The PDK used here is IHP SG13G2 with a modified .lib file: the timing, capacitance and power values were changed, while the .lef, .gds and wire RC files are unchanged. All results below are for the modified .lib, and differ from what the original PDK gives.

$ cat config.mk
export PLATFORM = ihp-sg13g2
export DESIGN_NAME = bresolve_flat
export DESIGN_NICKNAME = d
export VERILOG_FILES = /design/src/rtl/bresolve.sv /design/src/rtl/bresolve_if.sv /design/src/flat_wrapper.sv
export SDC_FILE = /design/constraint.sdc
export NUM_CORES = 1
export LEC_CHECK = 0
export BUFFER_PORTS_ARGS = -buffer_cell sg13g2_buf_4
export CAP_MARGIN = 20
export CORE_ASPECT_RATIO = 1.25
export CORE_MARGIN = 35
export CORE_UTILIZATION = 53
export CTS_BUF_LIST = sg13g2_buf_16
export DETAILED_ROUTE_END_ITERATION = 8
export HOLD_SLACK_MARGIN = 0.1
export LIB_FILES = /design/modified/sg13g2_stdcell_typ_1p20V_25C.lib
export PLACE_DENSITY = 0.79
export RECOVER_POWER = 50
export SETUP_SLACK_MARGIN = 0.4
export SYNTH_ARGS = -nofsm -noshare
export SYNTH_HDL_FRONTEND = slang
export SYNTH_SLANG_ARGS = --single-unit
$ cat constraint.sdc
create_clock -name clk -period 3.4 [get_ports clk]
set_clock_uncertainty 0.2 [all_clocks]
set_input_delay 0.51 -clock clk [delete_from_list [all_inputs] [get_ports clk]]
set_output_delay 0.51 -clock clk [all_outputs]
set_load 0.01 [all_outputs]
$ cat src/rtl/bresolve.sv
// -----------------------------------------------------------------------------
// bresolve -- branch resolution unit.
//
// Compares each resolved instruction's real next PC with the prediction fetch
// used. On a mismatch it pulses a registered fetch redirect and spends one
// FLUSH cycle refusing wrong-path results. Branches and mispredicted
// instructions are queued as predictor training updates in a small FIFO.
// Branch and mispredict counts are kept in saturating counters.
//
// Ports:
//   clk          in   single clock, rising edge
//   rst          in   asynchronous, active-high reset
//   bus          slave modport of bresolve_if (res_*, redirect_*, upd_*, stat_*)
//   dbg_state_o  out  current FSM state (IDLE / FLUSH)
//
// Parameter:
//   UQ_DEPTH     update queue depth, a power of two from 2 to 16
// -----------------------------------------------------------------------------
package C;
  typedef logic [31:0] pc_t;

  typedef struct packed {
    pc_t  pcnext;
    logic taken;
  } bp_t;

  typedef enum logic {
    ST_IDLE  = 1'b0,
    ST_FLUSH = 1'b1
  } bres_state_e;

  typedef struct packed {
    pc_t  pc;
    logic taken;
    pc_t  target;
  } upd_entry_t;
endpackage

module bresolve
  import C::*;
#(
  parameter int UQ_DEPTH = 4
) (
  input  logic        clk,
  input  logic        rst,
  bresolve_if.slave   bus,
  output bres_state_e dbg_state_o
);

  localparam int AW = $clog2(UQ_DEPTH);

  // ---------------------------------------------------------------------------
  // State
  // ---------------------------------------------------------------------------
  bres_state_e state_q, state_d;

  // Pointers carry one extra wrap bit so full and empty can be told apart.
  logic [AW:0] wr_ptr_q, wr_ptr_d;
  logic [AW:0] rd_ptr_q, rd_ptr_d;
  upd_entry_t  mem_q [UQ_DEPTH];

  logic        redirect_valid_q, redirect_valid_d;
  pc_t         redirect_pc_q, redirect_pc_d;

  logic [31:0] stat_branches_q, stat_branches_d;
  logic [31:0] stat_mispred_q, stat_mispred_d;

  // ---------------------------------------------------------------------------
  // Resolution datapath
  // ---------------------------------------------------------------------------
  bp_t        pred;
  logic       taken_eff;
  pc_t        actual_next;
  logic       mispredict;
  logic       q_empty;
  logic       q_full;
  logic       res_ready;
  logic       accept;
  logic       push;
  logic       pop;
  upd_entry_t push_entry;

  assign pred = bus.res_pred;

  always_comb begin
    // Only a taken control-flow instruction leaves the sequential path.
    taken_eff   = bus.res_taken & bus.res_is_branch;
    actual_next = taken_eff ? bus.res_target : (bus.res_pc + pc_t'(32'd4));
    mispredict  = (actual_next != pred.pcnext) | (pred.taken != taken_eff);
  end

  always_comb begin
    q_empty = (wr_ptr_q == rd_ptr_q);
    q_full  = (wr_ptr_q[AW] != rd_ptr_q[AW]) &&
              (wr_ptr_q[AW-1:0] == rd_ptr_q[AW-1:0]);
  end

  // ready is a function of registered state and rst only, so there is no
  // path from res_valid. rst gates it so nothing is accepted during reset.
  assign res_ready  = ~rst & (state_q == ST_IDLE) & ~q_full;
  assign accept     = bus.res_valid & res_ready;
  assign push       = accept & (bus.res_is_branch | mispredict);
  assign pop        = ~q_empty & bus.upd_ready;
  assign push_entry = '{pc: bus.res_pc, taken: bus.res_taken, target: bus.res_target};

  // ---------------------------------------------------------------------------
  // FSM next state
  // ---------------------------------------------------------------------------
  always_comb begin
    state_d = state_q;
    case (state_q)
      ST_IDLE:  if (accept && mispredict) state_d = ST_FLUSH;
      ST_FLUSH: state_d = ST_IDLE;
      default:  state_d = ST_IDLE;
    endcase
  end

  // ---------------------------------------------------------------------------
  // Queue, redirect and counter next state
  // ---------------------------------------------------------------------------
  always_comb begin
    wr_ptr_d         = wr_ptr_q + (AW+1)'(push);
    rd_ptr_d         = rd_ptr_q + (AW+1)'(pop);

    redirect_valid_d = accept & mispredict;
    redirect_pc_d    = redirect_pc_q;
    if (accept && mispredict) redirect_pc_d = actual_next;

    // Counters stop at all-ones instead of wrapping.
    stat_branches_d  = stat_branches_q;
    if (accept && bus.res_is_branch && (stat_branches_q != 32'hFFFF_FFFF))
      stat_branches_d = stat_branches_q + 32'd1;

    stat_mispred_d   = stat_mispred_q;
    if (accept && mispredict && (stat_mispred_q != 32'hFFFF_FFFF))
      stat_mispred_d = stat_mispred_q + 32'd1;
  end

  // ---------------------------------------------------------------------------
  // Registers
  // ---------------------------------------------------------------------------
  always_ff @(posedge clk or posedge rst) begin
    if (rst) begin
      state_q          <= ST_IDLE;
      wr_ptr_q         <= '0;
      rd_ptr_q         <= '0;
      redirect_valid_q <= 1'b0;
      redirect_pc_q    <= '0;
      stat_branches_q  <= '0;
      stat_mispred_q   <= '0;
    end else begin
      state_q          <= state_d;
      wr_ptr_q         <= wr_ptr_d;
      rd_ptr_q         <= rd_ptr_d;
      redirect_valid_q <= redirect_valid_d;
      redirect_pc_q    <= redirect_pc_d;
      stat_branches_q  <= stat_branches_d;
      stat_mispred_q   <= stat_mispred_d;
    end
  end

  // Storage needs no reset: resetting the pointers empties the queue.
  always_ff @(posedge clk) begin
    if (push) mem_q[wr_ptr_q[AW-1:0]] <= push_entry;
  end

  // ---------------------------------------------------------------------------
  // Outputs
  // ---------------------------------------------------------------------------
  assign bus.res_ready      = res_ready;
  assign bus.redirect_valid = redirect_valid_q;
  assign bus.redirect_pc    = redirect_pc_q;
  assign bus.upd_valid      = ~q_empty;
  assign bus.upd_pc         = mem_q[rd_ptr_q[AW-1:0]].pc;
  assign bus.upd_taken      = mem_q[rd_ptr_q[AW-1:0]].taken;
  assign bus.upd_target     = mem_q[rd_ptr_q[AW-1:0]].target;
  assign bus.stat_branches  = stat_branches_q;
  assign bus.stat_mispred   = stat_mispred_q;
  assign dbg_state_o        = state_q;

endmodule

$ cat src/rtl/bresolve_if.sv
// -----------------------------------------------------------------------------
// bresolve_if -- bus bundle between execute, bresolve and the branch predictor.
//
// The PC and prediction types are type parameters so this file stands alone;
// instances pass C::pc_t / C::bp_t.
//
// Signal groups:
//   res_*      resolved instruction from execute (execute -> bresolve)
//   redirect_* one-cycle fetch redirect          (bresolve -> fetch)
//   upd_*      predictor training update          (bresolve -> predictor)
//   stat_*     branch / mispredict counters       (bresolve -> observers)
//
// Handshake rules (res_* and upd_*): a transfer happens on a rising clk edge
// where valid and ready are both 1. Nothing else has any effect. ready never
// depends combinationally on valid. The producer holds valid and the payload
// stable until the transfer.
//
// Modports:
//   slave  -- bresolve's view
//   master -- the environment's view (execute + fetch + predictor)
// -----------------------------------------------------------------------------
interface bresolve_if #(
  parameter type pc_t = logic [31:0],
  parameter type bp_t = logic [32:0]
);
  logic        res_valid;
  logic        res_ready;
  pc_t         res_pc;
  bp_t         res_pred;
  logic        res_is_branch;
  logic        res_taken;
  pc_t         res_target;

  logic        redirect_valid;
  pc_t         redirect_pc;

  logic        upd_valid;
  logic        upd_ready;
  pc_t         upd_pc;
  logic        upd_taken;
  pc_t         upd_target;

  logic [31:0] stat_branches;
  logic [31:0] stat_mispred;

  modport slave (
    input  res_valid, res_pc, res_pred, res_is_branch, res_taken, res_target,
    input  upd_ready,
    output res_ready,
    output redirect_valid, redirect_pc,
    output upd_valid, upd_pc, upd_taken, upd_target,
    output stat_branches, stat_mispred
  );

  modport master (
    output res_valid, res_pc, res_pred, res_is_branch, res_taken, res_target,
    output upd_ready,
    input  res_ready,
    input  redirect_valid, redirect_pc,
    input  upd_valid, upd_pc, upd_taken, upd_target,
    input  stat_branches, stat_mispred
  );
endinterface

$ cat src/flat_wrapper.sv
// flat-port wrapper written by rule: the top's interface ports become plain ports
module bresolve_flat import C::*;
#(
  parameter int UQ_DEPTH = 4
)
  (clk, rst, dbg_state_o, bus_res_valid, bus_res_pc, bus_res_pred, bus_res_is_branch, bus_res_taken, bus_res_target, bus_upd_ready, bus_res_ready, bus_redirect_valid, bus_redirect_pc, bus_upd_valid, bus_upd_pc, bus_upd_taken, bus_upd_target, bus_stat_branches, bus_stat_mispred);
  bresolve_if #(.pc_t(C::pc_t), .bp_t(C::bp_t)) bus_i ();
  input  logic clk;
  input  logic rst;
  output bres_state_e dbg_state_o;
  input wire logic [$bits(bus_i.res_valid)-1:0] bus_res_valid;
  input wire logic [$bits(bus_i.res_pc)-1:0] bus_res_pc;
  input wire logic [$bits(bus_i.res_pred)-1:0] bus_res_pred;
  input wire logic [$bits(bus_i.res_is_branch)-1:0] bus_res_is_branch;
  input wire logic [$bits(bus_i.res_taken)-1:0] bus_res_taken;
  input wire logic [$bits(bus_i.res_target)-1:0] bus_res_target;
  input wire logic [$bits(bus_i.upd_ready)-1:0] bus_upd_ready;
  output wire logic [$bits(bus_i.res_ready)-1:0] bus_res_ready;
  output wire logic [$bits(bus_i.redirect_valid)-1:0] bus_redirect_valid;
  output wire logic [$bits(bus_i.redirect_pc)-1:0] bus_redirect_pc;
  output wire logic [$bits(bus_i.upd_valid)-1:0] bus_upd_valid;
  output wire logic [$bits(bus_i.upd_pc)-1:0] bus_upd_pc;
  output wire logic [$bits(bus_i.upd_taken)-1:0] bus_upd_taken;
  output wire logic [$bits(bus_i.upd_target)-1:0] bus_upd_target;
  output wire logic [$bits(bus_i.stat_branches)-1:0] bus_stat_branches;
  output wire logic [$bits(bus_i.stat_mispred)-1:0] bus_stat_mispred;
  assign bus_i.res_valid = bus_res_valid;
  assign bus_i.res_pc = bus_res_pc;
  assign bus_i.res_pred = bus_res_pred;
  assign bus_i.res_is_branch = bus_res_is_branch;
  assign bus_i.res_taken = bus_res_taken;
  assign bus_i.res_target = bus_res_target;
  assign bus_i.upd_ready = bus_upd_ready;
  assign bus_res_ready = bus_i.res_ready;
  assign bus_redirect_valid = bus_i.redirect_valid;
  assign bus_redirect_pc = bus_i.redirect_pc;
  assign bus_upd_valid = bus_i.upd_valid;
  assign bus_upd_pc = bus_i.upd_pc;
  assign bus_upd_taken = bus_i.upd_taken;
  assign bus_upd_target = bus_i.upd_target;
  assign bus_stat_branches = bus_i.stat_branches;
  assign bus_stat_mispred = bus_i.stat_mispred;
  bresolve #(.UQ_DEPTH(UQ_DEPTH)) u_core (.clk(clk), .rst(rst), .bus(bus_i), .dbg_state_o(dbg_state_o));
endmodule
$ cat ihp-sg13g2_excerpts/config.mk
# Some lines of ihp-sg13g2/config.mk
# A value set with ?= is a default, which the design's own settings replace.
export DONT_USE_CELLS += \
sg13g2_lgcp_1 \
sg13g2_sighold \
sg13g2_slgcp_1 \
sg13g2_dfrbp_2
export IO_PLACER_V ?= Metal2
export IO_PLACER_H ?= Metal3
export CORE_MARGIN ?= 17.5
export PLACE_DENSITY ?= 0.65
export MIN_ROUTING_LAYER    ?= Metal2
export MAX_ROUTING_LAYER    ?= Metal5
$ cat ihp-sg13g2_excerpts/tech.lef
# Some lines of ihp-sg13g2/lef/sg13g2_tech.lef
LAYER Metal2
  TYPE ROUTING ;
  DIRECTION VERTICAL ;
  PITCH 0.48 ;
  WIDTH 0.20 ;
END Metal2
LAYER Metal3
  TYPE ROUTING ;
  DIRECTION HORIZONTAL ;
  PITCH 0.42 ;
  WIDTH 0.20 ;
END Metal3
LAYER Metal4
  TYPE ROUTING ;
  DIRECTION VERTICAL ;
  PITCH 0.48 ;
  WIDTH 0.20 ;
END Metal4
LAYER Metal5
  TYPE ROUTING ;
  DIRECTION HORIZONTAL ;
  PITCH 0.42 ;
  WIDTH 0.20 ;
END Metal5
# Some lines of ihp-sg13g2/lef/sg13g2_stdcell.lef
SITE CoreSite
  CLASS CORE ;
  SIZE 0.48 BY 3.78 ;
END CoreSite
$ cat ihp-sg13g2_excerpts/setRC.tcl
# Some lines of ihp-sg13g2/setRC.tcl
# kohm/um and pF/um, for estimates until the routed wires are extracted.
set_layer_rc -layer Metal2 -resistance 2.53519E-03 -capacitance 1.69121E-04
set_layer_rc -layer Metal3 -resistance 1.54329E-03 -capacitance 1.82832E-04
set_layer_rc -layer Metal4 -resistance 6.31424E-04 -capacitance 1.66454E-04
set_layer_rc -layer Metal5 -resistance 6.84051E-04 -capacitance 8.57431E-05
set_wire_rc -signal -resistance 2.07259E-03 -capacitance 1.73072E-04
set_wire_rc -clock -resistance 2.48603E-03 -capacitance 1.44812E-04
$ cat ihp-sg13g2_excerpts/modified/cells.lib
/* modified .lib: these are not the original PDK's values */
/* Excerpt of the modified library that the flow read. It holds, for a selection of cell families,
   the type with the most total area after synthesis (run 1). It also covers part of the worst setup
   path after layout (run 1). Some of that path's arcs have their delay table, with only the index
   points near the path's slews and loads. Of an arc's conditions, only those that set its delay on
   the path are kept. Further tables are examples, with their first few index points only. Other
   cells, attributes and tables are omitted. */
/* /design/modified/sg13g2_stdcell_typ_1p20V_25C.lib (modified) */
library (sg13g2_stdcell_typ_1p20V_25C) {
  delay_model : table_lookup;
  capacitive_load_unit (1,pf);
  leakage_power_unit : "1pW";
  time_unit : "1ns";
  voltage_unit : "1V";
  nom_voltage : 1.2;
  power_lut_template (POWER_7x7ds1) {
    variable_1 : input_transition_time;
    variable_2 : total_output_net_capacitance;
  }
  lu_table_template (TIMING_DELAY_7x7ds1) {
    variable_1 : input_net_transition;
    variable_2 : total_output_net_capacitance;
  }
  power_lut_template (passive_POWER_7x1ds1) {
    variable_1 : input_transition_time;
  }
  cell (sg13g2_a21oi_1) {
    area : 9.072;
    cell_leakage_power : 77.8444;
    pin (Y) {
      direction : "output";
      function : "!((A1*A2)+B1)";
      max_capacitance : 0.3;
    }
    pin (A1) {
      direction : "input";
      capacitance : 0.00346601;
    }
    pin (A2) {
      direction : "input";
      capacitance : 0.00350691;
    }
    pin (B1) {
      direction : "input";
      capacitance : 0.00331003;
    }
  }
  cell (sg13g2_a21oi_2) {
    area : 14.5152;
    pin (Y) {
      direction : "output";
      function : "!((A1*A2)+B1)";
      max_capacitance : 0.6;
      timing () {
        related_pin : "B1";
        timing_sense : negative_unate;
        timing_type : combinational;
        when : "(A1 * !A2)";
        cell_fall (TIMING_DELAY_7x7ds1) {
          index_1 ("0.0186, 0.0966, 0.174");
          index_2 ("0.001, 0.0468");
          values ( \
            "0.0154313, 0.0569105", \
            "0.030386, 0.0923908", \
            "0.0383413, 0.118874" \
          );
        }
      }
    }
    pin (A1) {
      direction : "input";
      capacitance : 0.006685;
    }
    pin (A2) {
      direction : "input";
      capacitance : 0.00699232;
    }
    pin (B1) {
      direction : "input";
      capacitance : 0.00648613;
    }
  }
  cell (sg13g2_and4_1) {
    area : 14.5152;
    cell_leakage_power : 132.161;
    pin (X) {
      direction : "output";
      function : "(A*B*C*D)";
      max_capacitance : 0.3;
      timing () {
        related_pin : "A";
        timing_sense : positive_unate;
        timing_type : combinational;
        cell_rise (TIMING_DELAY_7x7ds1) {
          index_1 ("0.0186, 0.0966");
          index_2 ("0.001, 0.0234");
          values ( \
            "0.134264, 0.232047", \
            "0.169755, 0.268347" \
          );
        }
      }
    }
    pin (A) {
      direction : "input";
      capacitance : 0.00234607;
    }
    pin (B) {
      direction : "input";
      capacitance : 0.00247083;
    }
    pin (C) {
      direction : "input";
      capacitance : 0.00246628;
    }
    pin (D) {
      direction : "input";
      capacitance : 0.00247416;
    }
  }
  cell (sg13g2_buf_1) {
    area : 7.2576;
    cell_leakage_power : 124.658;
    pin (X) {
      direction : "output";
      function : "A";
      max_capacitance : 0.3;
      timing () {
        related_pin : "A";
        timing_sense : positive_unate;
        timing_type : combinational;
        cell_rise (TIMING_DELAY_7x7ds1) {
          index_1 ("0.0186, 0.0966, 0.174, 0.3294");
          index_2 ("0.001, 0.0234");
          values ( \
            "0.0467188, 0.108396", \
            "0.0779958, 0.140274", \
            "0.0975607, 0.160532", \
            "0.124934, 0.190542" \
          );
        }
      }
    }
    pin (A) {
      direction : "input";
      capacitance : 0.00226339;
    }
  }
  cell (sg13g2_dfrbpq_1) {
    area : 48.9888;
    cell_leakage_power : 403.308;
    pin (Q) {
      direction : "output";
      function : "IQ";
      max_capacitance : 0.3;
      timing () {
        related_pin : "CLK";
        timing_sense : non_unate;
        timing_type : rising_edge;
        cell_rise (TIMING_DELAY_7x7ds1) {
          index_1 ("0.0186, 0.0966, 0.174");
          index_2 ("0.001, 0.0234");
          values ( \
            "0.198516, 0.281376", \
            "0.246231, 0.329822", \
            "0.278831, 0.362268" \
          );
        }
      }
    }
    pin (CLK) {
      direction : "input";
      capacitance : 0.00290816;
      internal_power () {
        rise_power (passive_POWER_7x1ds1) {
          index_1 ("0.0186, 0.0966, 0.174");
          values ( \
            "0.0115991, 0.0111935, 0.0112212" \
          );
        }
      }
    }
    pin (D) {
      direction : "input";
      capacitance : 0.0014906;
    }
    pin (RESET_B) {
      direction : "input";
      capacitance : 0.00534099;
    }
    ff (IQ,IQN) {
      clear : "RESET_B'";
      clocked_on : "CLK";
      next_state : "D";
    }
  }
  cell (sg13g2_inv_1) {
    area : 5.4432;
    cell_leakage_power : 44.1022;
    pin (Y) {
      direction : "output";
      function : "!(A)";
      max_capacitance : 0.3;
      timing () {
        related_pin : "A";
        timing_sense : negative_unate;
        timing_type : combinational;
        cell_rise (TIMING_DELAY_7x7ds1) {
          index_1 ("0.0186, 0.0966, 0.174");
          index_2 ("0.001, 0.0234, 0.039");
          values ( \
            "0.0201534, 0.083199, 0.125574", \
            "0.0390367, 0.124831, 0.168895", \
            "0.0484701, 0.157809, 0.207012" \
          );
        }
      }
    }
    pin (A) {
      direction : "input";
      capacitance : 0.00246601;
    }
  }
  cell (sg13g2_mux2_1) {
    area : 18.144;
    cell_leakage_power : 197.071;
    pin (X) {
      direction : "output";
      function : "(!S*A0)+(S*A1)";
      max_capacitance : 0.3;
      timing () {
        related_pin : "A0";
        timing_sense : positive_unate;
        timing_type : combinational;
        cell_rise (TIMING_DELAY_7x7ds1) {
          index_1 ("0.0186, 0.0966, 0.174");
          index_2 ("0.001, 0.0234, 0.039");
          values ( \
            "0.0637652, 0.120764, 0.156591", \
            "0.0924288, 0.149696, 0.185601", \
            "0.111934, 0.169922, 0.205943" \
          );
        }
      }
      internal_power () {
        related_pin : "S";
        rise_power (POWER_7x7ds1) {
          index_1 ("0.0186, 0.0966, 0.174");
          index_2 ("0.001, 0.0234");
          values ( \
            "0.0147951, 0.0154155", \
            "0.0146463, 0.0152352", \
            "0.0145954, 0.0150689" \
          );
        }
      }
    }
    pin (A0) {
      direction : "input";
      capacitance : 0.00258591;
    }
    pin (A1) {
      direction : "input";
      capacitance : 0.00268269;
    }
    pin (S) {
      direction : "input";
      capacitance : 0.00469679;
    }
  }
  cell (sg13g2_nand2_1) {
    area : 7.2576;
    cell_leakage_power : 86.1203;
    pin (Y) {
      direction : "output";
      function : "!(A*B)";
      max_capacitance : 0.3;
    }
    pin (A) {
      direction : "input";
      capacitance : 0.0031168;
    }
    pin (B) {
      direction : "input";
      capacitance : 0.00321637;
    }
  }
  cell (sg13g2_nand4_1) {
    area : 10.8864;
    pin (Y) {
      direction : "output";
      function : "!(A*B*C*D)";
      max_capacitance : 0.3;
      timing () {
        related_pin : "D";
        timing_sense : negative_unate;
        timing_type : combinational;
        cell_fall (TIMING_DELAY_7x7ds1) {
          index_1 ("0.0186, 0.0966");
          index_2 ("0.001, 0.0234");
          values ( \
            "0.11365, 0.357419", \
            "0.149048, 0.397279" \
          );
        }
      }
    }
    pin (A) {
      direction : "input";
      capacitance : 0.00310071;
    }
    pin (B) {
      direction : "input";
      capacitance : 0.00325117;
    }
    pin (C) {
      direction : "input";
      capacitance : 0.0032714;
    }
    pin (D) {
      direction : "input";
      capacitance : 0.00323929;
    }
  }
  cell (sg13g2_nor2_1) {
    area : 7.2576;
    cell_leakage_power : 103.654;
    pin (Y) {
      direction : "output";
      function : "!(A+B)";
      max_capacitance : 0.3;
    }
    pin (A) {
      direction : "input";
      capacitance : 0.00380085;
    }
    pin (B) {
      direction : "input";
      capacitance : 0.00364882;
    }
  }
  cell (sg13g2_nor4_2) {
    area : 21.7728;
    pin (Y) {
      direction : "output";
      function : "!(A+B+C+D)";
      max_capacitance : 0.6;
      timing () {
        related_pin : "B";
        timing_sense : negative_unate;
        timing_type : combinational;
        cell_rise (TIMING_DELAY_7x7ds1) {
          index_1 ("0.0186, 0.0966, 0.174");
          index_2 ("0.001, 0.0468");
          values ( \
            "0.138323, 0.495572", \
            "0.171304, 0.53028", \
            "0.192769, 0.557885" \
          );
        }
      }
    }
    pin (A) {
      direction : "input";
      capacitance : 0.0071986;
    }
    pin (B) {
      direction : "input";
      capacitance : 0.00714645;
    }
    pin (C) {
      direction : "input";
      capacitance : 0.00709007;
    }
    pin (D) {
      direction : "input";
      capacitance : 0.00691746;
    }
  }
  cell (sg13g2_o21ai_1) {
    area : 9.072;
    cell_leakage_power : 141.837;
    pin (Y) {
      direction : "output";
      function : "!((A1+A2)*B1)";
      max_capacitance : 0.3;
      timing () {
        related_pin : "A1";
        timing_sense : negative_unate;
        timing_type : combinational;
        cell_rise (TIMING_DELAY_7x7ds1) {
          index_1 ("0.0186, 0.0966");
          index_2 ("0.001, 0.0234");
          values ( \
            "0.0501311, 0.16772", \
            "0.0715112, 0.192024" \
          );
        }
      }
    }
    pin (A1) {
      direction : "input";
      capacitance : 0.00360756;
    }
    pin (A2) {
      direction : "input";
      capacitance : 0.00357444;
    }
    pin (B1) {
      direction : "input";
      capacitance : 0.0034343;
    }
  }
  cell (sg13g2_or3_1) {
    area : 12.7008;
    cell_leakage_power : 73.1538;
    pin (X) {
      direction : "output";
      function : "(A+B+C)";
      max_capacitance : 0.3;
    }
    pin (A) {
      direction : "input";
      capacitance : 0.00223104;
    }
    pin (B) {
      direction : "input";
      capacitance : 0.00217376;
    }
    pin (C) {
      direction : "input";
      capacitance : 0.00206665;
    }
  }
  cell (sg13g2_or3_2) {
    area : 14.5152;
    pin (X) {
      direction : "output";
      function : "(A+B+C)";
      max_capacitance : 0.6;
      timing () {
        related_pin : "B";
        timing_sense : positive_unate;
        timing_type : combinational;
        cell_fall (TIMING_DELAY_7x7ds1) {
          index_1 ("0.0186, 0.0966");
          index_2 ("0.001, 0.0468");
          values ( \
            "0.204438, 0.319027", \
            "0.240597, 0.3556" \
          );
        }
      }
    }
    pin (A) {
      direction : "input";
      capacitance : 0.00222369;
    }
    pin (B) {
      direction : "input";
      capacitance : 0.00216852;
    }
    pin (C) {
      direction : "input";
      capacitance : 0.00206117;
    }
  }
  cell (sg13g2_tiehi) {
    area : 7.2576;
    cell_leakage_power : 34.8397;
    pin (L_HI) {
      direction : "output";
      function : "1";
    }
  }
  cell (sg13g2_xnor2_1) {
    area : 14.5152;
    cell_leakage_power : 109.07;
    pin (Y) {
      direction : "output";
      function : "!(A^B)";
      max_capacitance : 0.3;
      timing () {
        related_pin : "B";
        timing_sense : non_unate;
        timing_type : combinational;
        cell_fall (TIMING_DELAY_7x7ds1) {
          index_1 ("0.0186, 0.0966, 0.174");
          index_2 ("0.001, 0.0234");
          values ( \
            "0.0392161, 0.128824", \
            "0.0634788, 0.163153", \
            "0.0783235, 0.192401" \
          );
        }
      }
      internal_power () {
        related_pin : "B";
        rise_power (POWER_7x7ds1) {
          index_1 ("0.0186, 0.0966");
          index_2 ("0.001, 0.0234, 0.039");
          values ( \
            "0.00875013, 0.00871376, 0.00851524", \
            "0.00837922, 0.00855263, 0.00851049" \
          );
        }
      }
    }
    pin (A) {
      direction : "input";
      capacitance : 0.00685858;
    }
    pin (B) {
      direction : "input";
      capacitance : 0.00620774;
    }
  }
}
The following results are with the modified .lib, not the original.
* Cells and area after synthesis (run 1), for the excerpt's cell types
** Instances and area
- dfrbpq_1 :: number 363, total area 17782.9 µm²
- mux2_1 :: number 278, total area 5044.0 µm²
- xnor2_1 :: number 83, total area 1204.8 µm²
- buf_1 :: number 150, total area 1088.6 µm²
- nand2_1 :: number 74, total area 537.1 µm²
- nand4_1 :: number 45, total area 489.9 µm²
- o21ai_1 :: number 49, total area 444.5 µm²
- a21oi_1 :: number 44, total area 399.2 µm²
- nor2_1 :: number 53, total area 384.7 µm²
- and4_1 :: number 17, total area 246.8 µm²
- nor4_2 :: number 9, total area 196.0 µm²
- inv_1 :: number 31, total area 168.7 µm²
- or3_1 :: number 7, total area 88.9 µm²
- tiehi :: number 1, total area 7.3 µm²
- other types (20) :: number 388, total area 6362.8 µm²
- total :: number 1592, total area 34446.1 µm²

* Cell delays on the worst setup path of the routed design (run 1)
Loads are pin plus wire capacitance. Wire resistance can move a delay away from a plain table lookup.
** Start of the path
- Path kind :: input to register
- Arrival at the input port :: 0.5100 ns
** Arcs
- buf_16 :: timing arc A -> X, transitions rise -> rise, wire delay to the input 0.0009 ns, input slew 0.0017 ns, fanout 4, output load 0.0137 pF, cell delay 0.0473 ns, arrival at the output 0.5582 ns
- nand4_1 :: timing arc D -> Y, transitions rise -> fall, wire delay to the input 0.0001 ns, input slew 0.0156 ns, fanout 1, output load 0.0085 pF, cell delay 0.1934 ns, arrival at the output 0.7517 ns
- buf_2 :: timing arc A -> X, transitions fall -> fall, wire delay to the input 0.0001 ns, input slew 0.1699 ns, fanout 4, output load 0.0185 pF, cell delay 0.1358 ns, arrival at the output 0.8876 ns
- or3_2 :: timing arc B -> X, transitions fall -> fall, wire delay to the input 0.0003 ns, input slew 0.0418 ns, fanout 5, output load 0.0274 pF, cell delay 0.2808 ns, arrival at the output 1.1686 ns
- buf_2 :: timing arc A -> X, transitions fall -> fall, wire delay to the input 0.0009 ns, input slew 0.0996 ns, fanout 1, output load 0.0109 pF, cell delay 0.1051 ns, arrival at the output 1.2746 ns
- nor4_2 :: timing arc B -> Y, transitions fall -> rise, wire delay to the input 0.0002 ns, input slew 0.0296 ns, fanout 2, output load 0.0096 pF, cell delay 0.2103 ns, arrival at the output 1.4850 ns
- buf_1 :: timing arc A -> X, transitions rise -> rise, wire delay to the input 0.0001 ns, input slew 0.1997 ns, fanout 1, output load 0.0054 pF, cell delay 0.1146 ns, arrival at the output 1.5998 ns
- buf_2 :: timing arc A -> X, transitions rise -> rise, wire delay to the input 0.0001 ns, input slew 0.0356 ns, fanout 1, output load 0.0088 pF, cell delay 0.0716 ns, arrival at the output 1.6714 ns
- buf_2 :: timing arc A -> X, transitions rise -> rise, wire delay to the input 0.0002 ns, input slew 0.0279 ns, fanout 1, output load 0.0102 pF, cell delay 0.0701 ns, arrival at the output 1.7417 ns
- buf_2 :: timing arc A -> X, transitions rise -> rise, wire delay to the input 0.0002 ns, input slew 0.0300 ns, fanout 1, output load 0.0060 pF, cell delay 0.0652 ns, arrival at the output 1.8070 ns
- buf_2 :: timing arc A -> X, transitions rise -> rise, wire delay to the input 0.0001 ns, input slew 0.0232 ns, fanout 1, output load 0.0061 pF, cell delay 0.0621 ns, arrival at the output 1.8692 ns
- buf_1 :: timing arc A -> X, transitions rise -> rise, wire delay to the input 0.0001 ns, input slew 0.0230 ns, fanout 1, output load 0.0052 pF, cell delay 0.0599 ns, arrival at the output 1.9292 ns
- [10 not listed]
- buf_1 :: timing arc A -> X, transitions rise -> rise, wire delay to the input 0.0000 ns, input slew 0.0241 ns, fanout 1, output load 0.0056 pF, cell delay 0.0616 ns, arrival at the output 2.6414 ns
- buf_1 :: timing arc A -> X, transitions rise -> rise, wire delay to the input 0.0001 ns, input slew 0.0302 ns, fanout 1, output load 0.0033 pF, cell delay 0.0578 ns, arrival at the output 2.6993 ns
- buf_2 :: timing arc A -> X, transitions rise -> rise, wire delay to the input 0.0000 ns, input slew 0.0225 ns, fanout 1, output load 0.0053 pF, cell delay 0.0606 ns, arrival at the output 2.7599 ns
- buf_2 :: timing arc A -> X, transitions rise -> rise, wire delay to the input 0.0000 ns, input slew 0.0215 ns, fanout 1, output load 0.0072 pF, cell delay 0.0630 ns, arrival at the output 2.8230 ns
- buf_2 :: timing arc A -> X, transitions rise -> rise, wire delay to the input 0.0001 ns, input slew 0.0248 ns, fanout 1, output load 0.0074 pF, cell delay 0.0647 ns, arrival at the output 2.8878 ns
- buf_2 :: timing arc A -> X, transitions rise -> rise, wire delay to the input 0.0001 ns, input slew 0.0252 ns, fanout 1, output load 0.0077 pF, cell delay 0.0653 ns, arrival at the output 2.9532 ns
- buf_2 :: timing arc A -> X, transitions rise -> rise, wire delay to the input 0.0001 ns, input slew 0.0257 ns, fanout 1, output load 0.0089 pF, cell delay 0.0673 ns, arrival at the output 3.0206 ns
- buf_2 :: timing arc A -> X, transitions rise -> rise, wire delay to the input 0.0002 ns, input slew 0.0278 ns, fanout 1, output load 0.0069 pF, cell delay 0.0653 ns, arrival at the output 3.0860 ns
- xnor2_1 :: timing arc B -> Y, transitions rise -> fall, wire delay to the input 0.0001 ns, input slew 0.0244 ns, fanout 1, output load 0.0080 pF, cell delay 0.0694 ns, arrival at the output 3.1554 ns
- nor2_2 :: timing arc B -> Y, transitions fall -> rise, wire delay to the input 0.0001 ns, input slew 0.0685 ns, fanout 1, output load 0.0087 pF, cell delay 0.0918 ns, arrival at the output 3.2474 ns
- a21oi_2 :: timing arc B1 -> Y, transitions rise -> fall, wire delay to the input 0.0001 ns, input slew 0.0777 ns, fanout 1, output load 0.0127 pF, cell delay 0.0413 ns, arrival at the output 3.2887 ns
- o21ai_1 :: timing arc A1 -> Y, transitions fall -> rise, wire delay to the input 0.0003 ns, input slew 0.0533 ns, fanout 1, output load 0.0030 pF, cell delay 0.0700 ns, arrival at the output 3.3591 ns
** At the end point
- Arrival time :: 3.3591 ns
- Data required time :: 3.2975 ns
- Setup slack :: -0.0617 ns

The following results are with the modified .lib, not the original.
==> results of run 1 <==
-- power breakdown --
group          total, mW  internal (mW)  switching, mW
Sequential          9.37           8.67          0.699
Clock               5.92           4.62           1.30
Combinational       6.78           4.73           2.05
Total               22.1           18.0           4.05
-- cells by family after synthesis --
kind of cell,count (synthesis),synth area share (%)
xor gates and xnor gates,133,5.60
muxes,343,21.8
other,1,0.0211
DFF,363,51.6
buffers and inverters,251,6.76
and+or+nand+nor,379,10.6
AOI/OAI and AO/OA,122,3.53
-- state kept, by name, indices dropped and copies added (netlist names) --
| signal | count |
|---|---|
| u_core.bus.redirect_valid | 1 |
| u_core.wr_ptr_q | 3 |
| u_core.rd_ptr_q | 3 |
| u_core.mem_q | 260 |
| u_core.bus.stat_mispred | 32 |
| u_core.bus.stat_branches | 32 |
| u_core.bus.redirect_pc | 32 |
-- per-stage QoR --
stage | setup TNS (ns) | util (%)
finish | -0.0617 | 69.6
global route | -0.192 | 69.6
CTS | 0 | 70.4
detailed placement | -28.34 | 63.1
global placement | -32.57 | 63.1
floorplan | 0 | -
-- metal layers --
| layer | up-vias | global-route usage (%) | share of wire (%) |
|---|---|---|---|
| Metal4 | 17 | 0.170 | 3.2 |
| Metal1 | 6995 | - | - |
| Metal5 | - | 0 | 0.20 |
| Metal3 | 413 | 18.4 | 50 |
| Metal2 | 6457 | 21.3 | 46 |
-- area by class of cell --
class | count | area share [%]
Tie cell | 260 | 4.26
Multi-Input combinational cell | 977 | 32.5
Inverter | 31 | 0.393
Clock buffer | 58 | 5.94
Sequential cell | 363 | 40.2
Timing Repair Buffer | 555 | 16.7
-- layout by cell type, fill, tap and decap left out, drive strengths merged --
master and n:
a21o 10, and2 20, or3 7, buf 612
a21oi 44, nor4 34, and4 17, or2 5
mux2 278, nor3 19, dlygate4sd2 1, o21ai 49
and3 13, nor2 53, nand2 75, mux4 65
inv 31, nand2b 12, xor2 50, or4 6
tiehi 260, a22oi 8, xnor2 83, a221oi 11
nand4 45, dfrbpq 363, nand3b 1, nand3 52
nor2b 20
-- worst reg2reg max path: stages (launching register included) --
cell and delay (ns):
dfrbpq_1 0.32, nand4_1 0.32, nor4_1 0.42, nand3_1 0.23
nor2_1 0.24, nand4_1 0.24, nor2b_1 0.16, buf_1 0.16
and2_1 0.18, and3_1 0.15, nand3_1 0.09, xnor2_1 0.09
-- worst max-delay path by stage --
stage                     depth (start not counted)                                      to           from  slack, ns
after floorplan                                  15           u_core.mem_q[3][44]$_DFFE_PP_  bus_res_pc[6]       0.07
after global placement                           17           u_core.mem_q[0][29]$_DFFE_PP_  bus_res_pc[4]      -0.21
after detailed placement                         17           u_core.mem_q[0][29]$_DFFE_PP_  bus_res_pc[4]      -0.20
after CTS                                        17           u_core.mem_q[1][39]$_DFFE_PP_  bus_res_pc[7]       0.28
after global routing                             34  u_core.bus.redirect_pc[30]$_DFFE_PP0P_  bus_res_pc[4]      -0.14
final                                            34  u_core.bus.redirect_pc[30]$_DFFE_PP0P_  bus_res_pc[4]      -0.06
-- repair_timing --
item / in CTS / in global routing
resized for setup: 127 / 63
gates cloned: 0 / 0
setup buffers: 60 / 11
setup endpoints to repair: 301 / 334
pin swaps: 17 / 11
==> metrics.md, run 1 <==
| Metric | Value |
|---|---|
| Share of layout cells above drive strength 1 | `13.7%` |
| Vias in the first global route | `14600` |
| Slew headroom | `81.9%` |
| R2R cell count | `11` |
| Tot Pwr | `22.1 mW` |
| CTS tree | `built` |
| ANT nets after route | `0` |
| Period minus WS final | `3.46 ns` |
| CTS clk-pin slew, worst paths | `0.02 ns` |
| Via count | `approximately 14000` |
| Distinct cells, synth | `34` |
| Post-synth top area share | `51.6%` |
| End of the worst register-to-register path | `u_core.bus.stat_branches[11]$_DFFE_PP0P_` |
| DRC viols | `0` |
| Drt initial violations | `797` |
| Outcome | `finished, violations left` |
| Hold Startpoint | `u_core.bus.stat_mispred[18]$_DFFE_PP0P_` |
| Hold-fix buffers, CTS | `0` |
| Top-count cell post-synth | `dfrbpq_1` |
| Top cells by count, synth | `dfrbpq_1, mux2_1, buf_1` |
| Placed Instance Area | `40100 um^2` |
| YS warnings | `1` |
| Most frequent CP cell | `buf_2` |
| Critical-path top delay cell | `or3_2` |
| Worst-Margin Slew | `0.455 ns` |
| # setup viols final | `1` |
| Starting Density | `54.1%` |
| Maximum net fanout on the critical path | `5` |
| Unrepaired setup endpoints after global routing | `yes` |
| Vias/cell | `6.19` |
| Worst Hold End | `u_core.bus.stat_mispred[18]$_DFFE_PP0P_` |
| Post-Synthesis Cells | `approximately 1600` |
| Area grow syn2layout | `28.5%` |
| Port bufs | `267` |
| Core area | `63600 um^2` |
| Leakage | `approximately 1200 nW` |
| FMAX | `slightly below 300 MHz` |
| GRT Util Overall | `between 9 and 10%` |
| Global-route wire length before repair | `about 120 mm` |
| Reg2Reg Setup Slack | `0.45 ns` |
| Final hold slack | `about 0.14 ns` |
| Worst setup margin | `-0.0617 ns` |
| CTS Root Cell | `buf_16` |
| Clk buf depth | `3` |
| Std-Cell Rows | `74` |
| Worst path arrival time | `3.36 ns` |
| Register area | `17800 um^2` |
| Routed wl Metal3 | `42.2 mm` |
| Synth area leader | `dfrbpq_1` |
| Period utilization | `102%` |
| Hold crit path type | `reg -> reg` |
| Drt first pass iters | `5` |
| Design area | `44300 um^2` |
| Max-fanout violation count | `0` |
| Placer congestion estimate | `0.577` |
| Post-Place Cells | `between 2000 and 2500` |
| CP bufs+invs | `27` |
| Area of the multi-input gates | `14400 um^2` |
| Crit Reg-Reg Startpoint | `u_core.bus.stat_branches[0]$_DFFE_PP0P_` |
| Die Y | `355 um` |
| Hold Fails Final Rpt | `0` |
| Ports | `268` |
| CP Capture Type | `register` |
| Pins Over Slew Limit | `0` |
| Synth Register Bits | `approximately 360` |
| DR WL/cell | `37.4 um` |
| Critical path required time | `3.30 ns` |
| Fillers | `between 2000 and 3000` |
| Post-Route WL | `between 80 and 90 mm` |
| Sink Count | `363` |
| Crit path kind | `in -> reg` |
| Full die area | `106000 um^2` |
| CTS buffer count | `55` |
| WHS Path Cells | `1` |
| # Max-Cap Violations | `0` |
| Routed length on Metal2 | `39.0 mm` |
| Nets@finish | `roughly 2300` |
| DR WL Metal4 | `around 2.7 mm` |
| Inserted Diodes | `0` |
| Failing checks | `negative setup slack` |
| Tap cells | `0` |
| Worst-Skew Late Latency | `roughly 0.26 ns` |
| CP Launch Type | `input pin` |
| Largest net degree at the start of global routing | `9` |
| Synth top area cells | `dfrbpq_1, mux2_1, mux4_1` |
| Initial antenna violation count | `0` |
| Die Width | `approximately 300 um` |
| Pre-CTS setup slack | `-0.201 ns` |
| Gr ovfl total | `0` |
| HPWL after DPL | `about 65 mm` |
| Main synth FF type | `dfrbpq_1` |
| Syn_area_per_cell | `around 22 um^2` |
| Seq/Total Area, Yosys | `51.6%` |
| Crit-path max cell delay | `0.28 ns` |
| H-tree levels | `3` |
| Pwr/cell area | `498 nW/um^2` |
| Final std cells w/o fill | `2244` |
| Top delay family on crit path | `buffers and inverters` |
| Synthesized area | `34400 um^2` |
| Peak VDD IR | `around 8.4 mV` |
Power figures use the tool's default switching activity.
==> run 2: changes to the inputs <==
- ABC_AREA: not set -> 1
The following results are with the modified .lib, not the original.
==> run 2 against run 1 <==
The flow still finishes with violations (negative setup slack); wire length grew 54%; highest routed layer unchanged; worst setup slack lost 2.1 ns; critical path depth shrank 9; clock power grew 2%; synthesized cell count grew 43%.
==> metrics.md, run 2 <==
| Metric | Value |
|---|---|
| Port bufs | `about 270` |
| Tap cells | `0` |
| Routed length on Metal2 | `55.0 mm` |
| Critical path required time | `3.26 ns` |
| CTS clk-pin slew, worst paths | `0.03 ns` |
| Gr ovfl total | `0` |
| Fillers | `~2100` |
| Die Y | `356 um` |
| Seq/Total Area, Yosys | `51.2%` |
| HPWL after DPL | `around 76 mm` |
| Full die area | `106000 um^2` |
| Hold crit path type | `reg -> reg` |
| Die Width | `299 um` |
| CTS Root Cell | `buf_16` |
| Top-count cell post-synth | `a21oi_1` |
| Fin util | `79.0%` |
| Global-route wire length before repair | `155 mm` |
| YS warnings | `1` |
| Synth area leader | `dfrbpq_1` |
| FMAX | `179 MHz` |
| Pins Over Slew Limit | `0` |
| Largest family of logic cells by synthesized area | `compound AO/OA/AOI/OAI gates` |
| Max-fanout violation count | `0` |
| Crit-path max cell delay | `roughly 0.40 ns` |
| Slew headroom | `75.9%` |
| Hold Startpoint | `u_core.mem_q[0][33]$_DFFE_PP_` |
| Leakage | `1110 nW` |
| Peak VDD IR | `14.5 mV` |
| CP bufs+invs | `4` |
| Synth top area cells | `dfrbpq_1, a21oi_1, inv_1` |
| Period utilization | `164%` |
| Nets@finish | `3437` |
| Inserted Diodes | `0` |
| Via count | `roughly 22000` |
| Failing checks | `negative setup slack` |
| Post-synthesis xor/xnor area fraction | `4.05%` |
| Max FFs per register | `260` |
| Top delay family on crit path | `simple AND/OR/NAND/NOR gates` |
| Drt first pass iters | `6` |
| Period minus WS final | `5.57 ns` |
| DRC viols | `0` |
| DR WL/cell | `38.9 um` |
| Sink Count | `363` |
| Mux contribution to synthesized area | `0.836%` |
| Critical-path top delay cell | `nand2_1` |
| Vias/cell | `6.74` |
| Starting Density | `between 50 and 60%` |
| Simple-gate share of the synthesized area | `8.79%` |
| Most frequent CP cell | `nor2_1` |
| Area grow syn2layout | `45.4%` |
| Core area | `63900 um^2` |
| CTS buffer count | `55` |
| CP Capture Type | `register` |
| Worst setup margin | `-2.17 ns` |
| Pwr/cell area | `approximately 500 nW/um^2` |
| H-tree levels | `3` |
| # Max-Cap Violations | `0` |
| Placed Instance Area | `42500 um^2` |
| Outcome | `finished, violations left` |
| Distinct cells, synth | `35` |
| Post-Route WL | `around 130 mm` |
| Share of layout cells above drive strength 1 | `24.1%` |
| Most common cell after layout, fill and taps aside | `buf_1` |
| Hold Fails Final Rpt | `0` |
| CTS tree | `built` |
| Crit path kind | `reg -> reg` |
| CP Launch Point | `u_core.bus.stat_mispred[0]$_DFFE_PP0P_` |
| Design area | `approximately 51000 um^2` |
| Hold-fix buffers, CTS | `0` |
| CP Launch Type | `register` |
| Worst-Skew Late Latency | `0.26 ns` |
| Worst path arrival time | `5.44 ns` |
| Synthesized area | `about 35000 um^2` |
| Worst-Margin Slew | `0.604 ns` |
| Synth Register Bits | `363` |
| Drt initial violations | `2652` |
| GRT Util Overall | `12.7%` |
| Post-synthesis compound-gate area fraction | `22.9%` |
| Initial antenna violation count | `2` |
| ANT nets after route | `0` |
| Post-synth top area share | `51.2%` |
| Main synth FF type | `dfrbpq_1` |
| Std-Cell Rows | `74` |
| Routed wl Metal3 | `52.1 mm` |
| DR WL Metal4 | `20.4 mm` |
| Maximum net fanout on the critical path | `2` |
| Syn_area_per_cell | `15.2 um^2` |
| Largest net degree at the start of global routing | `9` |
| Ports | `268` |
| Unrepaired setup endpoints after global routing | `yes` |
| Most frequent cells in the layout | `buf_1, a21oi_1, inv_1` |
| Placer congestion estimate | `0.604` |
| # setup viols final | `roughly 340` |
| Vias in the first global route | `19500` |
| Clk buf depth | `3` |
| Post-Synthesis Cells | `2283` |
| Crit Reg-Reg Startpoint | `u_core.bus.stat_mispred[0]$_DFFE_PP0P_` |
| Top cells by count, synth | `a21oi_1, inv_1, dfrbpq_1` |
## run 2: cell types whose count changed in the layout (fill, tap and decap cells not counted), moves of 106 or more
cell	delta
nand2_1	+106
a21oi_1	+341
o21ai_1	+153
mux2_1	-261
buf_1	+123
buf_4	+136
a21oi_2	+193
inv_1	+345
## run 2: cell type report
class / instances / area [um^2] / area share [%]
Tie cell: 260 / 1890 / 3.74
Clock buffer: 58 / 2630 / 5.21
Inverter: 385 / 2160 / 4.27
Timing Repair Buffer: 922 / 12200 / 24.1
Multi-Input combinational cell: 1347 / 13900 / 27.5
Sequential cell: 363 / 17800 / 35.2
## run 2: report_power, final
group          internal (mW)  switching (mW)
Clock                   4.62            1.40
Sequential              8.62           0.854
Combinational           5.56            4.45
## run 2: tightest hold or removal path, cell delays in order (launching register included)
cell and delay, ns:
dfrbpq_1 0.23, a21oi_2 0.04, a21oi_2 0.02
## run 2: final timing paths
path | endpoint | slack (ns) | cells past startpoint
max in group asynchronous | u_core.bus.redirect_pc[30]$_DFFE_PP0P_ | 1.41 | 5
worst max register to register | u_core.bus.stat_mispred[25]$_DFFE_PP0P_ | -2.17 | 25
worst min-delay path | u_core.mem_q[0][33]$_DFFE_PP_ | 0.13 | 2
worst min register to register | u_core.mem_q[0][33]$_DFFE_PP_ | 0.13 | 2
worst max-delay path | u_core.bus.stat_mispred[25]$_DFFE_PP0P_ | -2.17 | 25
min in group asynchronous | u_core.bus.stat_mispred[28]$_DFFE_PP0P_ | 0.73 | 2
## run 2: metrics by stage
step	TNS (ns)	total power [mW]	cells	worst slack (ns)	hold slack, ns
floorplan	-360.02	13.9	2542	-1.18	0.102
global placement	-338.69	17.3	3019	-1.09	0.112
detailed placement	-354.03	17.5	3019	-1.15	0.117
CTS	-189.56	23.6	3261	-0.649	0.126
global route	-486.10	26.3	3335	-2.23	0.141
finish	-457.88	25.5	3335	-2.17	0.132
## run 2: kinds of logic (layout without fill, tap and decap cells)
kind of cell    after synthesis  in the layout
compound gates              850            850
simple gates                384            384
other cells                   1            260
xor+xnor                     97             97
mux                          16             16
buf+inv                     572           1365
flops                       363            363
## run 2: per-layer routing
metal,part of all wire [%],track usage [%]
Metal4,16,1.51
Metal2,42,29.7
Metal5,1.5,0.00643
Metal3,40,20.7
## run 2: timing repair
action                                  4_1_cts  5_1_grt
setup buffers                               184       74
gates resized for setup                      43      441
pin swaps                                    18       27
endpoints found under the setup margin      340      352
==> run 3: changes to the inputs <==
- CORE_ASPECT_RATIO: 1.25 -> not set
The following results are with the modified .lib, not the original.
==> run 3 against run 2 <==
The flow still finishes with violations (negative setup slack); critical path depth is 14 higher; utilization decreased by 2.7 points; fmax rose by 20%; via count decreased by 11%; sequential cell count unchanged; worst setup slack better by 0.94 ns; sequential power shrank 1%; first-iteration DRC count fell by 31%; total power decreased by 2.6%; die area is 0.21% lower; combinational power is 5% lower; highest routed layer unchanged.
==> metrics.md, run 3 (same netlist as run 2, synthesis figures left out) <==
| Metric | Value |
|---|---|
| DR WL/cell | `32.3 um` |
| Hold crit path type | `reg -> reg` |
| Drt first pass iters | `5` |
| Vias in the first global route | `between 15000 and 20000` |
| Peak VDD IR | `around 10 mV` |
| HPWL after DPL | `75.3 mm` |
| Fraction of power spent switching nets | `around a quarter` |
| Pins Over Slew Limit | `0` |
| Pwr/cell area | `510 nW/um^2` |
| FMAX | `216 MHz` |
| Vias/cell | `6.23` |
| Slew headroom | `76.5%` |
| Max-fanout violation count | `0` |
| Hold-fix buffers, CTS | `0` |
| Gr ovfl total | `0` |
| Largest net degree at the start of global routing | `9` |
| Global-route wire length before repair | `approximately 140 mm` |
| CTS Root Cell | `buf_16` |
| Placer congestion estimate | `roughly 0.6` |
| # Max-Cap Violations | `0` |
| CP bufs+invs | `21` |
| Crit-path max cell delay | `0.26 ns` |
| Worst path arrival time | `4.53 ns` |
| H-tree levels | `3` |
| Failing checks | `negative setup slack` |
| Maximum net fanout on the critical path | `2` |
| Critical path required time | `3.30 ns` |
| GRT Util Overall | `between 10% and 20%` |
| Starting Density | `a little over half` |
| CTS buffer count | `55` |
| Final hold slack | `approximately 0.13 ns` |
| CP Launch Type | `register` |
| CTS clk-pin slew, worst paths | `approximately 0.03 ns` |
| CTS tree | `built` |
| Ports | `268` |
| Clock network power share | `a little under a quarter` |
| Design area | `between 40000 and 50000 um^2` |
| Area grow syn2layout | `40.3%` |
| Placed Instance Area | `42700 um^2` |
| Reg power frac | `between 30 and 40%` |
| DRC viols | `0` |
| Inserted Diodes | `0` |
| Leakage | `roughly 1100 nW` |
| Critical-path top delay cell | `dfrbpq_2` |
| Die Y | `326 um` |
| Core area | `63800 um^2` |
| Logic pwr share | `38.4%` |
| Most frequent cells in the layout | `buf_1, a21oi_1, inv_1` |
| Top delay family on crit path | `simple AND/OR/NAND/NOR gates` |
| Max FFs per register | `260` |
| Design internal power | `~19 mW` |
| Period utilization | `136%` |
| Via count | `20100` |
| Post-Place Cells | `3043` |
| Clk buf depth | `3` |
| Worst setup margin | `-1.23 ns` |
| Final std cells w/o fill | `roughly 3200` |
| Tap cells | `0` |
| Most frequent CP cell | `buf_1` |
| Outcome | `finished, violations left` |
| Initial antenna violation count | `0` |
| Port bufs | `between 200 and 300` |
| # setup viols final | `330` |
| Std-Cell Rows | `66` |
| Worst-Skew Late Latency | `0.26 ns` |
| Most common cell after layout, fill and taps aside | `buf_1` |
| Post-Route WL | `104 mm` |
| Tot Pwr | `24.8 mW` |
| Hold Fails Final Rpt | `0` |
| Sink Count | `363` |
| Setup TNS | `-322.91 ns` |
| Full die area | `106000 um^2` |
| Share of layout cells above drive strength 1 | `between 20% and 30%` |
| Unrepaired setup endpoints after global routing | `yes` |
| Period minus WS final | `4.63 ns` |
| ANT nets after route | `0` |
| Drt initial violations | `~1800` |
| Nets@finish | `3328` |
| Crit path kind | `reg -> reg` |
| Net Sw Power | `6.26 mW` |
| Die Width | `326 um` |
| CP Capture Type | `register` |
| Worst-Margin Slew | `roughly 0.59 ns` |
[run 3: cell count changes in the layout (fill, tap and decap cells not counted), moves of 2 or more]
cell,delta
buf_2,-50
a21oi_1,+46
a21oi_2,-46
buf_8,-22
buf_4,-21
nand2_1,-12
nand2_2,+12
buf_1,-10
buf_16,-5
nor2_1,-5
nor2_2,+5
dfrbpq_1,-2
dfrbpq_2,+2
[run 3: cell type report]
class | instances | area [um^2]
Timing Repair Buffer | 813 | 10600
Sequential cell | 363 | 17800
Multi-Input combinational cell | 1347 | 13700
Clock buffer | 58 | 2630
Inverter | 385 | 2160
Tie cell | 260 | 1890
Fill cell | 2456 | 15100
[run 3: tightest hold or removal path, stage by stage (launching register included)]
cell	delay [ns]
dfrbpq_1	0.22
a21oi_1	0.05
a21oi_2	0.02
[run 3: path summary, 6_finish.rpt]
kind,end,slack (ns),start,cells past startpoint
max,u_core.bus.stat_mispred[24]$_DFFE_PP0P_,-1.23,u_core.bus.stat_mispred[1]$_DFFE_PP0P_,39
min,u_core.mem_q[2][43]$_DFFE_PP_,0.13,u_core.mem_q[2][43]$_DFFE_PP_,2
max reg2reg,u_core.bus.stat_mispred[24]$_DFFE_PP0P_,-1.23,u_core.bus.stat_mispred[1]$_DFFE_PP0P_,39
min reg2reg,u_core.mem_q[2][43]$_DFFE_PP_,0.13,u_core.mem_q[2][43]$_DFFE_PP_,2
max in group asynchronous,u_core.bus.redirect_pc[29]$_DFFE_PP0P_,1.69,rst,5
min in group asynchronous,u_core.bus.stat_branches[19]$_DFFE_PP0P_,0.59,rst,3
[run 3: layer usage]
metal | wire [um] | vias to the layer above | share of wire (%) | track usage [%]
Metal5 | 338 | - | 0.32 | 0
Metal4 | 9500 | 41 | 9.1 | 0.478
Metal3 | 43000 | 1246 | 41 | 17.6
Metal2 | 51200 | 9447 | 49 | 27.6
Metal1 | - | 9359 | - | -
[run 3: power by group through the flow]
stage | clock, mW | sequential, mW | combinational, mW
5_1_grt | 6.09 | 9.45 | 10.2
3_3_place_gp | 0 | 9.26 | 8.01
6_report | 5.96 | 9.35 | 9.54
4_1_cts | 5.92 | 9.29 | 8.40
3_5_place_dp | 0 | 9.32 | 8.20
2_1_floorplan | 0 | 9.14 | 4.75
[run 3: metrics by stage]
stage,worst slack [ns],util (%)
2_1_floorplan,-1.18,-
5_1_grt,-1.51,76.3
6_report,-1.23,76.3
4_1_cts,-0.741,72.1
3_3_place_gp,-0.933,66.9
3_5_place_dp,-1.13,66.9
[run 3: what timing repair did]
action / CTS / global route
setup endpoints to repair: 346 / 354
endpoints found under the hold margin: 0 / 0
gates resized for setup: 51 / 304
setup buffers: 56 / 69
pin swaps: 9 / 29
